==> src/rtl/change_dispenser.sv <==
// change_dispenser
//   Pays out a vended product and then any change owed, one ejector at a time.
//   Change is paid greedily: a dime is used while at least 10c is owed and a
//   dime is in stock, otherwise a nickel. If neither coin can cover what is
//   still owed, the remainder is reported and the transaction ends.
//
// Handshakes:
//   Dispense is a single-cycle request. It is accepted only in IDLE, and the
//   Return* inputs are captured on the same edge. While Busy is high, a
//   Dispense is dropped and Overrun pulses for one cycle. Each Eject* line is
//   held high until MechDone is seen high on a rising edge. That edge completes
//   the ejection. MechDone has no effect while no Eject* line is high.
//
// Ports:
//   clk, reset      clock; asynchronous active-high reset
//   Dispense        vend request strobe
//   ReturnNickel    5c owed   (sampled with Dispense)
//   ReturnDime      10c owed  (sampled with Dispense)
//   ReturnTwoDimes  20c owed  (sampled with Dispense)
//   MechDone        ejector acknowledge
//   LoadNickel      +1 nickel per cycle high (saturates at 15)
//   LoadDime        +1 dime per cycle high (saturates at 15)
//   EjectProduct    product ejector drive
//   EjectNickel     nickel ejector drive
//   EjectDime       dime ejector drive
//   Busy            high whenever the FSM is not in IDLE
//   Overrun         one-cycle pulse: a Dispense was dropped while busy
//   ChangeError     sticky until reset: change could not be paid in full
//   Shortfall       unpaid change, in nickel units, at the most recent error
//   NickelCount     nickel inventory
//   DimeCount       dime inventory
module change_dispenser #(
  parameter int unsigned INIT_NICKELS = 10,
  parameter int unsigned INIT_DIMES   = 10
) (
  input  logic       clk,
  input  logic       reset,
  input  logic       Dispense,
  input  logic       ReturnNickel,
  input  logic       ReturnDime,
  input  logic       ReturnTwoDimes,
  input  logic       MechDone,
  input  logic       LoadNickel,
  input  logic       LoadDime,
  output logic       EjectProduct,
  output logic       EjectNickel,
  output logic       EjectDime,
  output logic       Busy,
  output logic       Overrun,
  output logic       ChangeError,
  output logic [2:0] Shortfall,
  output logic [3:0] NickelCount,
  output logic [3:0] DimeCount
);

  typedef enum logic [2:0] {IDLE, VEND, SELECT, COIN, GAP} state_t;

  localparam logic [3:0] INIT_N = INIT_NICKELS[3:0];
  localparam logic [3:0] INIT_D = INIT_DIMES[3:0];

  state_t     state, state_nx;
  logic [2:0] owed, owed_nx;       // change still owed, in nickel units
  logic       sel_dime, sel_dime_nx;
  logic       err_set;             // SELECT found no coin able to pay
  logic       coin_take;           // COIN ejection acknowledged this edge
  logic       nick_dec, dime_dec;

  assign Busy     = (state != IDLE);
  assign nick_dec = coin_take & ~sel_dime;
  assign dime_dec = coin_take &  sel_dime;

  always_comb begin
    state_nx     = state;
    owed_nx      = owed;
    sel_dime_nx  = sel_dime;
    err_set      = 1'b0;
    coin_take    = 1'b0;
    EjectProduct = 1'b0;
    EjectNickel  = 1'b0;
    EjectDime    = 1'b0;
    case (state)
      IDLE: begin
        if (Dispense) begin
          owed_nx  = {ReturnTwoDimes, ReturnDime, ReturnNickel};
          state_nx = VEND;
        end
      end
      VEND: begin
        EjectProduct = 1'b1;
        if (MechDone) state_nx = SELECT;
      end
      SELECT: begin
        if (owed == 3'd0) begin
          state_nx = IDLE;
        end else if (owed >= 3'd2 && DimeCount != 4'd0) begin
          sel_dime_nx = 1'b1;
          state_nx    = COIN;
        end else if (NickelCount != 4'd0) begin
          sel_dime_nx = 1'b0;
          state_nx    = COIN;
        end else begin
          err_set  = 1'b1;
          state_nx = IDLE;
        end
      end
      COIN: begin
        EjectDime   = sel_dime;
        EjectNickel = ~sel_dime;
        if (MechDone) begin
          coin_take = 1'b1;
          owed_nx   = owed - (sel_dime ? 3'd2 : 3'd1);
          state_nx  = GAP;
        end
      end
      GAP:     state_nx = SELECT;
      default: state_nx = IDLE;
    endcase
  end

  always_ff @(posedge clk or posedge reset) begin
    if (reset) begin
      state       <= IDLE;
      owed        <= 3'd0;
      sel_dime    <= 1'b0;
      Overrun     <= 1'b0;
      ChangeError <= 1'b0;
      Shortfall   <= 3'd0;
    end else begin
      state    <= state_nx;
      owed     <= owed_nx;
      sel_dime <= sel_dime_nx;
      Overrun  <= Dispense & Busy;
      if (err_set) begin
        ChangeError <= 1'b1;
        Shortfall   <= owed;
      end
    end
  end

  // A refill and a payout on the same edge cancel out.
  always_ff @(posedge clk or posedge reset) begin
    if (reset) begin
      NickelCount <= INIT_N;
      DimeCount   <= INIT_D;
    end else begin
      case ({LoadNickel, nick_dec})
        2'b10:   if (NickelCount != 4'd15) NickelCount <= NickelCount + 4'd1;
        2'b01:   NickelCount <= NickelCount - 4'd1;
        default: ;
      endcase
      case ({LoadDime, dime_dec})
        2'b10:   if (DimeCount != 4'd15) DimeCount <= DimeCount + 4'd1;
        2'b01:   DimeCount <= DimeCount - 4'd1;
        default: ;
      endcase
    end
  end

endmodule

==> config.mk <==
export PLATFORM = asap7
export DESIGN_NAME = change_dispenser
export DESIGN_NICKNAME = d
export VERILOG_FILES = /design/src/rtl/change_dispenser.sv
export SDC_FILE = /design/constraint.sdc
export NUM_CORES = 1
export LEC_CHECK = 0
export ABC_AREA = 1
export BUFFER_PORTS_ARGS = -buffer_cell BUFx4_ASAP7_75t_R
export CORE_MARGIN = 1
export CORE_UTILIZATION = 25
export CORNER = TC
export CTS_CLUSTER_DIAMETER = 10
export DETAILED_ROUTE_END_ITERATION = 10
export RECOVER_POWER = 50
export SLEW_MARGIN = 15
export SYNTH_ARGS = -nofsm -noshare
export SYNTH_HDL_FRONTEND = slang
export SYNTH_SLANG_ARGS = --single-unit
export TNS_END_PERCENT = 5
==> constraint.sdc <==
# times in ps, capacitances in fF
create_clock -name clk -period 320 [get_ports clk]
set_input_delay 32 -clock clk [delete_from_list [all_inputs] [get_ports clk]]
set_output_delay 32 -clock clk [all_outputs]
set_load 1 [all_outputs]
==> results of run 1 <==
==> repair_timing <==
item                                    in CTS  in global routing
endpoints found under the setup margin       0                  1
setup buffers                                0                  1
hold buffers                                 1                  1
endpoints found under the hold margin        2                  1
resized for setup                            0                  0
==> kinds of logic (layout without fill, tap and decap cells) <==
logic type	after synthesis	count (layout)	synth area share, %
xor gates and xnor gates	6	6	4.55
AOI/OAI and AO/OA	38	38	19.6
and+or+nand+nor	61	61	31.4
adders and majority gates	1	1	0.950
other	1	20	0.204
buffers and inverters	35	68	8.08
DFF	20	20	35.3
==> power by group through the flow <==
stage	Combinational [mW]	Clock, mW	Sequential (mW)
global placement	0.340	0	0.164
CTS	0.343	0.0374	0.162
detailed placement	0.342	0	0.165
finish	0.349	0.0372	0.158
floorplan	0.263	0	0.163
global route	0.367	0.0393	0.162
==> final cells by class <==
type | count | area share [%]
clock inverter | 1 | 0.265
timing repair buffer | 32 | 11.5
tie | 20 | 3.18
clock buffer | 3 | 0.794
inverter | 32 | 5.46
tap | 68 | 7.20
multi-input combinational | 106 | 44.0
sequential | 20 | 27.5
==> routing by layer <==
metal	wire length [µm]	GRT usage, %
M7	0	0
M5	8	0.603
M4	36	1.91
M6	0	0
M3	190	7.91
M2	166	9.33
==> registers in the layout, indices dropped and copies added (netlist names) <==
name and count:
DimeCount 4, NickelCount 4, Shortfall 3, owed 3, state 3, ChangeError 1, Overrun 1, sel_dime 1
==> through the flow <==
stage                     hold WS [ps]  area, µm²  util [%]
after floorplan                   44.6       22.3         -
after global placement            58.3       27.0      31.8
after CTS                        0.217       27.3      32.2
after global routing              12.1       27.5      32.5
final                             12.2       27.5      32.5
after detailed placement          58.6       27.0      31.8
==> how the worst min path moves through the flow <==
| stage | startpoint | endpoint | slack (ps) |
|---|---|---|---|
| finish | Dispense | Overrun$_DFF_PP0_ | 12 |
| global route | Dispense | Overrun$_DFF_PP0_ | 12 |
| CTS | MechDone | state[1]$_DFFE_PP0P_ | 0.2 |
| detailed placement | reset | NickelCount[2]$_DFFE_PP0P_ | 59 |
| global placement | reset | NickelCount[2]$_DFFE_PP0P_ | 58 |
| floorplan | Dispense | Overrun$_DFF_PP0_ | 45 |
==> tightest hold or removal path, delay by kind of cell <==
kind	cells	cell delay [ps]
simple gates	1	14
buf+inv	2	37
==> synth_stat cells (all sizes together) <==
cell,number
NAND2,20
AO32,1
FA,1
XOR2,6
OR3,3
OA22,1
NAND3,8
OA21,3
TIEHI,1
AND3,3
BUF,3
DFFASRHQN,20
NOR2,17
AND4,2
OAI22,1
AND2,5
INV,32
AOI21,8
AO21,9
NOR3,3
OAI21,15
==> cells in the final DEF (no fill, tap or decap), types with 3 or more instances in the layout <==
master	Yosys	routed
INVx1	28	28
BUFx4	0	25
DFFASRHQNx1	20	20
TIEHIx1	1	20
NAND2x1	20	20
OAI21x1	15	15
NOR2x1	14	14
AO21x1	8	8
AOI21x1	8	8
NAND3x1	6	6
BUFx2	2	6
AND2x2	5	5
XOR2x2	5	5
NOR2x2	3	3
OA21x2	3	3
AND3x1	3	3
OR3x1	3	3
BUFx3	1	3
==> results.md, run 1 <==
* Outcome: completed
* R2R setup slack at 28 ps
* Psw at 251 µW
* Endpoints failing hold at 0
* Sequential Power Share at 29.1%
* Worst-Margin Slew at 75.1 ps
* Synth Register Bits at 20
* Switching Share at 46.1%
* Fmax at 3340 MHz
* HPWL after detailed placement at 333 µm
* Clock slew at the register clock pins of the worst setup and hold paths at 42 ps
* Hold depth at 3
* Wire length per cell at 1.42 µm
* Die Wd at 11.3 µm
* Layout cell share with drive strength beyond 1 at 28.5%
* Die H at 11.3 µm
* DRC violations left at 0
* Synthesized area at 21.5 µm²
* Gpl congestion at 0.547
* I/O pin cnt at 26
* Placed insts at 275
* WP data arrival at 268 ps
* Yosys warnings at 1
* Die footprint at 127 µm²
* Final WS setup at 20.3 ps
* Footprint of the multi-input gates at 12.1 µm²
* Final #Nets at 225
* Total track usage at 4.05%
* Final WL at 400 µm
* Vias/cell at 5.24
* CTS buffer count at 3
* Layout area overhead at 28.2%
* Initial Utilization at 25.3%
* DRT antenna net count at 0
* Power Total at 544 µW
* Row Count at 34
* Number of diodes at 0
* Critical path, cell by cell: BUFx3 -> INVx4 -> NAND3x2 -> NOR2x2 -> BUFx4
* Setup CP Type: reg2out
* Period utilization at 93.6%
* H-tree depth reported by CTS at 1
* Mapped Cells at 162
* Yosys top cell by area: DFFASRHQNx1
* Maximum VDD drop at 3520 µV
* CTS tree: done
* Setup Viol. Count Final at 0
* Top cell type's share of synthesized area at 35.3%
* Clk sinks at 20
* Synth Area per Inst at 0.133 µm²
* Vias at 1479
* Max cap viols at 0
* Worst path depth at 5
* FF/Latch Area at 7.58 µm²
* Max Root-Sink Buffers at 2
* Library cells used by synthesis at 30
* Slew HR at 76.5%
* Slowest stage delay, CP at 77 ps
* Worst Skew at 5.90 ps
* Global-route wire length before repair at 651 µm
* FILL cells at 433
* Internal power at 294 µW
* Crit Reg-Reg Startpoint: state[2]$_DFFE_PP0P_
* Initial DRC count at 11
* Worst min path class: in2reg
* CP endpoint: EjectDime
* Worst slack, placed at 25.9 ps
* Crit-path leading delay family: flip-flops
* Cells on worst reg2reg path at 7
* Worst path required time at 288 ps
* R2r endpoint: DimeCount[1]$_DFFE_PP1P_
* Buffers & Inverters on Critical Path at 3
* RSZ-0062 raised after global routing: false
* Clk root buf: BUFx2
* Final Non-Filler Cells at 282
* Clk pwr share at 6.8%
* 1st-pass router iterations at 3
* Vias in the first global route at 1409
* Final Critical Period at 300 ps
* Leak at 17.9 nW
* Pin count of the biggest net entering global routing at 15
* Crit path launch: state[1]$_DFFE_PP0P_
* Core box area at 84.8 µm²
* Power Dens Cells at 19800 mW/mm²
* Worst setup EP type: output pin
* Total negative slack at 0 ps
* Crit path launch type: flip-flop
* Register area share after synthesis at 35.3%
* Combinational share of power at 64.1%
* PortBufs at 25
* Slowest-stage cell, CP: DFFASRHQNx1
* Max-slew violation count at 0
* Area contributors post-synth: DFFASRHQNx1 (35%), NAND2x1 (8.1%), OAI21x1 (8.1%)
* Global route overflow at 0
* CP max FO at 7
* Skew-Pair Late Insertion Delay at 50 ps
Note: power is estimated with default switching activity, not from simulation.
==> run 2: changes to the inputs <==
--- a/config.mk
+++ b/config.mk
@@ -8,10 +8,11 @@
 export ABC_AREA = 1
 export BUFFER_PORTS_ARGS = -buffer_cell BUFx4_ASAP7_75t_R
 export CORE_MARGIN = 1
-export CORE_UTILIZATION = 25
+export CORE_UTILIZATION = 44
 export CORNER = TC
 export CTS_CLUSTER_DIAMETER = 10
 export DETAILED_ROUTE_END_ITERATION = 10
+export PLACE_DENSITY = 0.66
 export RECOVER_POWER = 50
 export SLEW_MARGIN = 15
 export SYNTH_ARGS = -nofsm -noshare
==> run 2 against run 1 <==
Against the previous run:
- largest cell class unchanged
- utilization up 25 points
- combinational power about the same
- maximum frequency up 0.63%
- sequential power about the same
- flip-flop and latch count unchanged
- final cell count down 7.1%
- count of clock-buffer cells in the layout unchanged
- register-to-register slack worse by 2 ps
- clock skew down 0.54 ps
- largest power group unchanged
- first-iteration DRC count down 18%
- via count about the same
- wire length down 3.0%
==> results.md, run 2 (synthesis gave the netlist of run 1 again) <==
* Outcome: completed (unchanged)
* Max-slew violation count at 0 (unchanged)
* Total negative slack at 0 ps (unchanged)
* CP endpoint: EjectDime (unchanged)
* FILL cells at 263 (was 433)
* GR peak layer: M3 (was M2)
* CTS buffer count at 3 (unchanged)
* Setup Viol. Count Final at 0 (unchanged)
* Crit Reg-Reg Startpoint: state[0]$_DFFE_PP0P_ (was state[2]$_DFFE_PP0P_)
* Regs by FF count: DimeCount (4), NickelCount (4) (unchanged)
* Final #Nets at 223 (was 225)
* GR Util M3 at 14.2% (was 7.91%)
* DRC violations left at 0 (unchanged)
* Row Count at 25 (was 34)
* Global route overflow at 0 (unchanged)
* Final Critical Period at 298 ps (was 300 ps)
* Cts hold-fix bufs at 0 (was 1)
* Die H at 8.99 µm (was 11.3 µm)
* Number of diodes at 0 (unchanged)
* Pin count of the biggest net entering global routing at 15 (unchanged)
* RSZ-0062 raised after global routing: false (unchanged)
* Leak at 17.7 nW (was 17.9 nW)
* Maximum VDD drop at 3480 µV (was 3520 µV)
* Crit path launch: state[0]$_DFFE_PP0P_ (was state[1]$_DFFE_PP0P_)
* CTS tree: done (unchanged)
* Cells on worst reg2reg path at 6 (was 7)
* R2R setup slack at 26 ps (was 28 ps)
* Vias/cell at 5.65 (was 5.24)
* Total track usage at 6.52% (was 4.05%)
* WP data arrival at 266 ps (was 268 ps)
* Core box area at 46.7 µm² (was 84.8 µm²)
* M4 usage at 1.26% (was 1.91%)
* Most common cell after layout, fill and taps aside: INVx1 (unchanged)
* Vias at 1480 (was 1479)
* Max cap viols at 0 (unchanged)
* Fin util at 57.4% (was 32.5%)
* Clk root buf: BUFx2 (unchanged)
* Worst Skew at 5.36 ps (was 5.90 ps)
* I/O pin cnt at 26 (unchanged)
* Crit path launch type: flip-flop (unchanged)
* DRT antenna net count at 0 (unchanged)
* Post-CTS setup buffer count at 0 (unchanged)
* Max Root-Sink Buffers at 2 (unchanged)
* Global-route wire length before repair at 662 µm (was 651 µm)
* Setup CP Type: reg2out (unchanged)
* Worst min path class: in2reg (unchanged)
* GR Util M2 at 14.0% (was 9.33%)
* Clk sinks at 20 (unchanged)
* HPWL after detailed placement at 336 µm (was 333 µm)
* Worst path required time at 288 ps (about the same)
* Endpoints failing hold at 0 (unchanged)
* Initial Utilization at 46.0% (was 25.3%)
* Initial DRC count at 9 (was 11)
* Die Wd at 8.99 µm (was 11.3 µm)
* Layout area overhead at 24.8% (was 28.2%)
* 1st-pass router iterations at 2 (was 3)
* Clock slew at the register clock pins of the worst setup and hold paths at 38 ps (was 42 ps)
* Period utilization at 93.1% (was 93.6%)
* CP max FO at 7 (unchanged)
* PortBufs at 25 (unchanged)
* Power Dens Cells at 20200 mW/mm² (was 19800 mW/mm²)
* H-tree depth reported by CTS at 1 (unchanged)
* Slew HR at 59.5% (was 76.5%)
* Commonest non-fill, non-tap cells in the layout: INVx1 (28), BUFx4 (25), DFFASRHQNx1 (20), TIEHIx1 (20), NAND2x1 (20) (unchanged)
* Die footprint at 80.7 µm² (was 127 µm²)
* Gpl congestion at 0.539 (was 0.547)
* Final WL at 388 µm (was 400 µm)
* Worst-Margin Slew at 130 ps (was 75.1 ps)
* Post-CTS sizing at 0 (unchanged)
* R2r endpoint: DimeCount[1]$_DFFE_PP1P_ (unchanged)
* Vias in the first global route at 1444 (was 1409)
* Wire length per cell at 1.48 µm (was 1.42 µm)
* Skew-Pair Late Insertion Delay at 48 ps (was 50 ps)
* Worst setup EP type: output pin (unchanged)
* Fmax at 3360 MHz (was 3340 MHz)
* Layout cell share with drive strength beyond 1 at 27.8% (was 28.5%)
-- run 2: changes by cell type in the layout (fill, tap and decap cells not counted) --
cell / change
BUFx2: -2
BUFx6f: -1
BUFx3: +1
-- run 2: through the flow --
| stage | setup slack, ps | hold WS, ps | instance area [µm²] | power, mW | std cells |
|---|---|---|---|---|---|
| floorplan | 21.1 | 44.6 | 22.3 | 0.426 | 181 |
| global placement | 32.2 | 61.3 | 26.5 | 0.506 | 258 |
| detailed placement | 29.7 | 61.7 | 26.5 | 0.511 | 258 |
| CTS | 23.1 | 4.11 | 26.8 | 0.545 | 262 |
| global route | 14.2 | 4.64 | 26.8 | 0.564 | 262 |
| finish | 22.2 | 6.28 | 26.8 | 0.542 | 262 |
-- run 2: per-layer routing --
layer | wire length [µm] | vias to the layer above
M7 | 0 | -
M5 | 10 | 0
M6 | 0 | 0
M3 | 209 | 44
M2 | 147 | 835
M1 | - | 585
M4 | 21 | 16
-- run 2: worst max-delay path, stage by stage (launching register included) --
cell,delay (ps)
DFFASRHQNx1,91
INVx3,24
NAND3x2,36
NOR2x2,30
BUFx4,34
-- run 2: final cells by class --
type                       count  area (µm²)  share of cell area, %
multi-input combinational    106        12.1                   45.2
inverter                      32        1.50                   5.60
tap                           50        1.46                   5.44
tie                           20       0.875                   3.26
sequential                    20        7.58                   28.3
timing repair buffer          30        2.97                   11.1
clock inverter                 1      0.0729                  0.272
clock buffer                   3       0.219                  0.816
-- run 2: power by group --
| group | total, mW | switching [mW] | internal, mW |
|---|---|---|---|
| Clock | 0.0352 | 0.0241 | 0.0111 |
| Combinational | 0.346 | 0.185 | 0.161 |
| Sequential | 0.161 | 0.0414 | 0.120 |
| Total | 0.542 | 0.251 | 0.291 |
-- run 2: worst min-delay path by stage --
stage | from | slack (ps) | end | cells past startpoint
final | MechDone | 6 | state[1]$_DFFE_PP0P_ | 2
after detailed placement | owed[2]$_DFFE_PP0P_ | 62 | Shortfall[2]$_DFFE_PP0P_ | 1
after CTS | MechDone | 4 | state[1]$_DFFE_PP0P_ | 2
after global routing | MechDone | 5 | state[1]$_DFFE_PP0P_ | 2
after global placement | owed[2]$_DFFE_PP0P_ | 61 | Shortfall[2]$_DFFE_PP0P_ | 1
after floorplan | Dispense | 45 | Overrun$_DFF_PP0_ | 2
==> run 3: changes to the inputs <==
--- a/config.mk
+++ b/config.mk
@@ -5,7 +5,6 @@
 export SDC_FILE = /design/constraint.sdc
 export NUM_CORES = 1
 export LEC_CHECK = 0
-export ABC_AREA = 1
 export BUFFER_PORTS_ARGS = -buffer_cell BUFx4_ASAP7_75t_R
 export CORE_MARGIN = 1
 export CORE_UTILIZATION = 44
==> run 3 against run 2 <==
Against the previous run:
- clock power rose by 1%
- first-iteration DRC count rose to 12 times the previous value
- largest power group unchanged
- combinational power fell by 18%
- register-to-register slack barely moved
- worst setup slack got worse by 1.5 ps
- via count rose by 12%
- final area fell by 2.9%
- flip-flop and latch count did not move
- synthesized cell count fell by 3.1%
- count of clock-buffer cells in the layout did not move
==> results.md, run 3 <==
* Clk root buf: BUFx2 (unchanged)
* Final WS setup at 20.7 ps (was 22.2 ps)
* Vias/cell at 6.57 (was 5.65)
* Final instance area at 26.0 µm² (was 26.8 µm²)
* Max cap viols at 0 (unchanged)
* R2R setup slack at 25 ps (was 26 ps)
* Initial DRC count at 107 (was 9)
* Die Wd at 8.96 µm (was 8.99 µm)
* Register area share after synthesis at 35.6% (was 35.3%)
* DRC violations left at 0 (unchanged)
* Slew HR at 76.5% (was 59.5%)
* Outcome: completed (unchanged)
* Initial Utilization at 45.7% (was 46.0%)
* DRT antenna net count at 0 (unchanged)
* Number of diodes at 0 (unchanged)
* Setup CP Type: reg2out (unchanged)
* HPWL after detailed placement at 336 µm (about the same)
* Hold Slack at 6.16 ps (was 6.28 ps)
* WP data arrival at 267 ps (was 266 ps)
* Skew-Pair Late Insertion Delay at 48 ps (about the same)
* Max Root-Sink Buffers at 2 (unchanged)
* Final #Nets at 213 (was 223)
* Most frequent cells after synthesis: INVx1 (22), DFFASRHQNx1 (20), AND2x2 (10), AND3x1 (9), NAND2x1 (8) (was INVx1 (28), DFFASRHQNx1 (20), NAND2x1 (20), OAI21x1 (15), NOR2x1 (14))
* Leak at 18.3 nW (was 17.7 nW)
* Global route overflow at 0 (unchanged)
* Endpoints failing hold at 0 (unchanged)
* Die H at 8.96 µm (was 8.99 µm)
* Largest family of logic cells by synthesized area: simple AND/OR/NAND/NOR gates (unchanged)
* Mapped Cells at 157 (was 162)
* Post-synthesis adder-cell area fraction at 0.958% (was 0.950%)
* Setup Viol. Count Final at 0 (unchanged)
* Worst-Margin Slew at 75.2 ps (was 130 ps)
* Clk sinks at 20 (unchanged)
* Die footprint at 80.3 µm² (was 80.7 µm²)
* XOR/XNOR Fraction of Synth Area at 2.26% (was 4.55%)
* Top FF cell, synth: DFFASRHQNx1 (unchanged)
* Gpl congestion at 0.492 (was 0.539)
* Fmax at 3340 MHz (was 3360 MHz)
* Top cell type's share of synthesized area at 35.6% (was 35.3%)
* Period utilization at 93.5% (was 93.1%)
* Switching Share at 42.4% (was 46.3%)
* Commonest non-fill, non-tap cells in the layout: BUFx4 (25), INVx1 (21), DFFASRHQNx1 (20), TIEHIx1 (20), AND2x2 (10) (was INVx1 (28), BUFx4 (25), DFFASRHQNx1 (20), TIEHIx1 (20), NAND2x1 (20))
* Sequential Power Share at 30.5% (was 29.7%)
* Final Critical Period at 299 ps (was 298 ps)
* Worst slack, placed at 30.7 ps (was 29.7 ps)
* Total track usage at 6.92% (was 6.52%)
* H-tree depth reported by CTS at 1 (unchanged)
* Core box area at 46.7 µm² (unchanged)
* Maximum VDD drop at 2860 µV (was 3480 µV)
* Worst min path class: in2reg (unchanged)
* Combinational share of power at 61.8% (was 63.8%)
* Yosys warnings at 1 (unchanged)
* PortBufs at 25 (unchanged)
* Global-route wire length before repair at 709 µm (was 662 µm)
* Internal power at 266 µW (was 291 µW)
* Library cells used by synthesis at 43 (was 30)
* Clock slew at the register clock pins of the worst setup and hold paths at 38 ps (about the same)
* Synth Area per Inst at 0.136 µm² (was 0.133 µm²)
* Layout cell share with drive strength beyond 1 at 38.1% (was 27.8%)
* Simple-gate share of the synthesized area at 26.9% (was 31.4%)
* Synthesized area at 21.3 µm² (was 21.5 µm²)
* Final WL at 424 µm (was 388 µm)
* Regs by FF count: DimeCount (4), NickelCount (4) (unchanged)
* Worst Skew at 4.36 ps (was 5.36 ps)
* Pin count of the biggest net entering global routing at 17 (was 15)
* Vias in the first global route at 1545 (was 1444)
* Synth Register Bits at 20 (unchanged)
* Max-slew violation count at 0 (unchanged)
* Row Count at 25 (unchanged)
* Wire length per cell at 1.68 µm (was 1.48 µm)
* Area contributors post-synth: DFFASRHQNx1 (36%), INVx1 (4.5%), AND2x2 (4.1%) (was DFFASRHQNx1 (35%), NAND2x1 (8.1%), OAI21x1 (8.1%))
* CTS buffer count at 3 (unchanged)
* CP max FO at 11 (was 7)
* Psw at 196 µW (was 251 µW)
* Worst path required time at 288 ps (about the same)
* 1st-pass router iterations at 4 (was 2)
* Yosys top cell by area: DFFASRHQNx1 (unchanged)
* Most common cell after layout, fill and taps aside: BUFx4 (was INVx1)
* RSZ-0062 raised after global routing: false (unchanged)
* Crit path launch type: flip-flop (unchanged)
* Dpl cell area at 25.7 µm² (was 26.5 µm²)
* Ys async rst share at 100% (unchanged)
* Total negative slack at 0 ps (unchanged)
* Clk pwr share at 7.7% (was 6.5%)
* Count leader, synth: INVx1 (unchanged)
* Power Dens Cells at 17700 mW/mm² (was 20200 mW/mm²)
* Worst setup EP type: output pin (unchanged)
* Post-synthesis compound-gate area fraction at 23.1% (was 19.6%)
* I/O pin cnt at 26 (unchanged)
* CTS tree: done (unchanged)
* Layout area overhead at 22.1% (was 24.8%)
* Vias at 1656 (was 1480)
==> run 3: changes by cell type after synthesis, moves of 6 or more <==
cell,before,now
OAI21x1,15,1
NAND2x1,20,8
NOR2x1,14,5
AOI21x1,8,1
AND3x1,3,9
INVx1,28,22
==> run 3: critical path: stages, from the launching register on <==
cell	delay (ps)
DFFASRHQNx1	69
BUFx3	34
INVx2	21
AND3x1	43
AND2x2	28
BUFx4	23
==> run 3: final cells by class <==
| type | instances | area (µm²) |
|---|---|---|
| well taps | 50 | 1.46 |
| flip-flops and latches | 20 | 7.58 |
| fillers | 267 | 20.6 |
| inverters | 27 | 1.37 |
| multi-input cells | 99 | 11.3 |
| repair buffers | 32 | 3.12 |
| clock inverters | 1 | 0.0729 |
| clock buffers | 3 | 0.219 |
| tie cells | 20 | 0.875 |
==> run 3: cell families after synthesis <==
logic type | after synthesis
flops | 20
simple gates | 59
compound gates | 36
other cells | 1
fa+ha+maj | 1
buf+inv | 37
xor+xnor | 3
==> run 3: metrics by stage <==
| step | util (%) | instances | power, mW |
|---|---|---|---|
| finish | 55.8 | 252 | 0.462 |
| global route | 55.8 | 252 | 0.479 |
| CTS | 55.8 | 252 | 0.463 |
| detailed placement | 55.1 | 247 | 0.427 |
| global placement | 55.1 | 247 | 0.422 |
| floorplan | - | 176 | 0.369 |
==> run 3: per-layer routing <==
| layer | GRT usage [%] | wire length [µm] |
|---|---|---|
| M4 | 1.42 | 32 |
| M3 | 14.2 | 214 |
| M6 | 0 | 0 |
| M2 | 15.1 | 158 |
| M5 | 2.80 | 19 |
| M7 | 0 | 0 |
==> run 3: final timing paths <==
check	cells past startpoint	from	to
min reg2reg	1	DimeCount[0]$_DFFE_PP0P_	DimeCount[3]$_DFFE_PP1P_
max	5	state[1]$_DFFE_PP0P_	EjectNickel
min	2	Dispense	Overrun$_DFF_PP0_
max reg2reg	7	state[2]$_DFFE_PP0P_	DimeCount[2]$_DFFE_PP0P_
min in group asynchronous	3	reset	DimeCount[0]$_DFFE_PP0P_
max in group asynchronous	4	reset	NickelCount[3]$_DFFE_PP1P_
==> run 3: power by group through the flow <==
stage          Clock [mW]  Combinational, mW  Sequential, mW
2_1_floorplan           0              0.241           0.127
3_3_place_gp            0              0.280           0.142
3_5_place_dp            0              0.284           0.143
4_1_cts            0.0366              0.285           0.141
5_1_grt            0.0383              0.298           0.143
6_report           0.0356              0.285           0.141
==> run 3: what timing repair did <==
action,CTS,global route
resized for setup,0,1
setup buffers,0,0
endpoints found under the setup margin,0,1
hold endpoints to repair,4,0
hold buffers,1,0
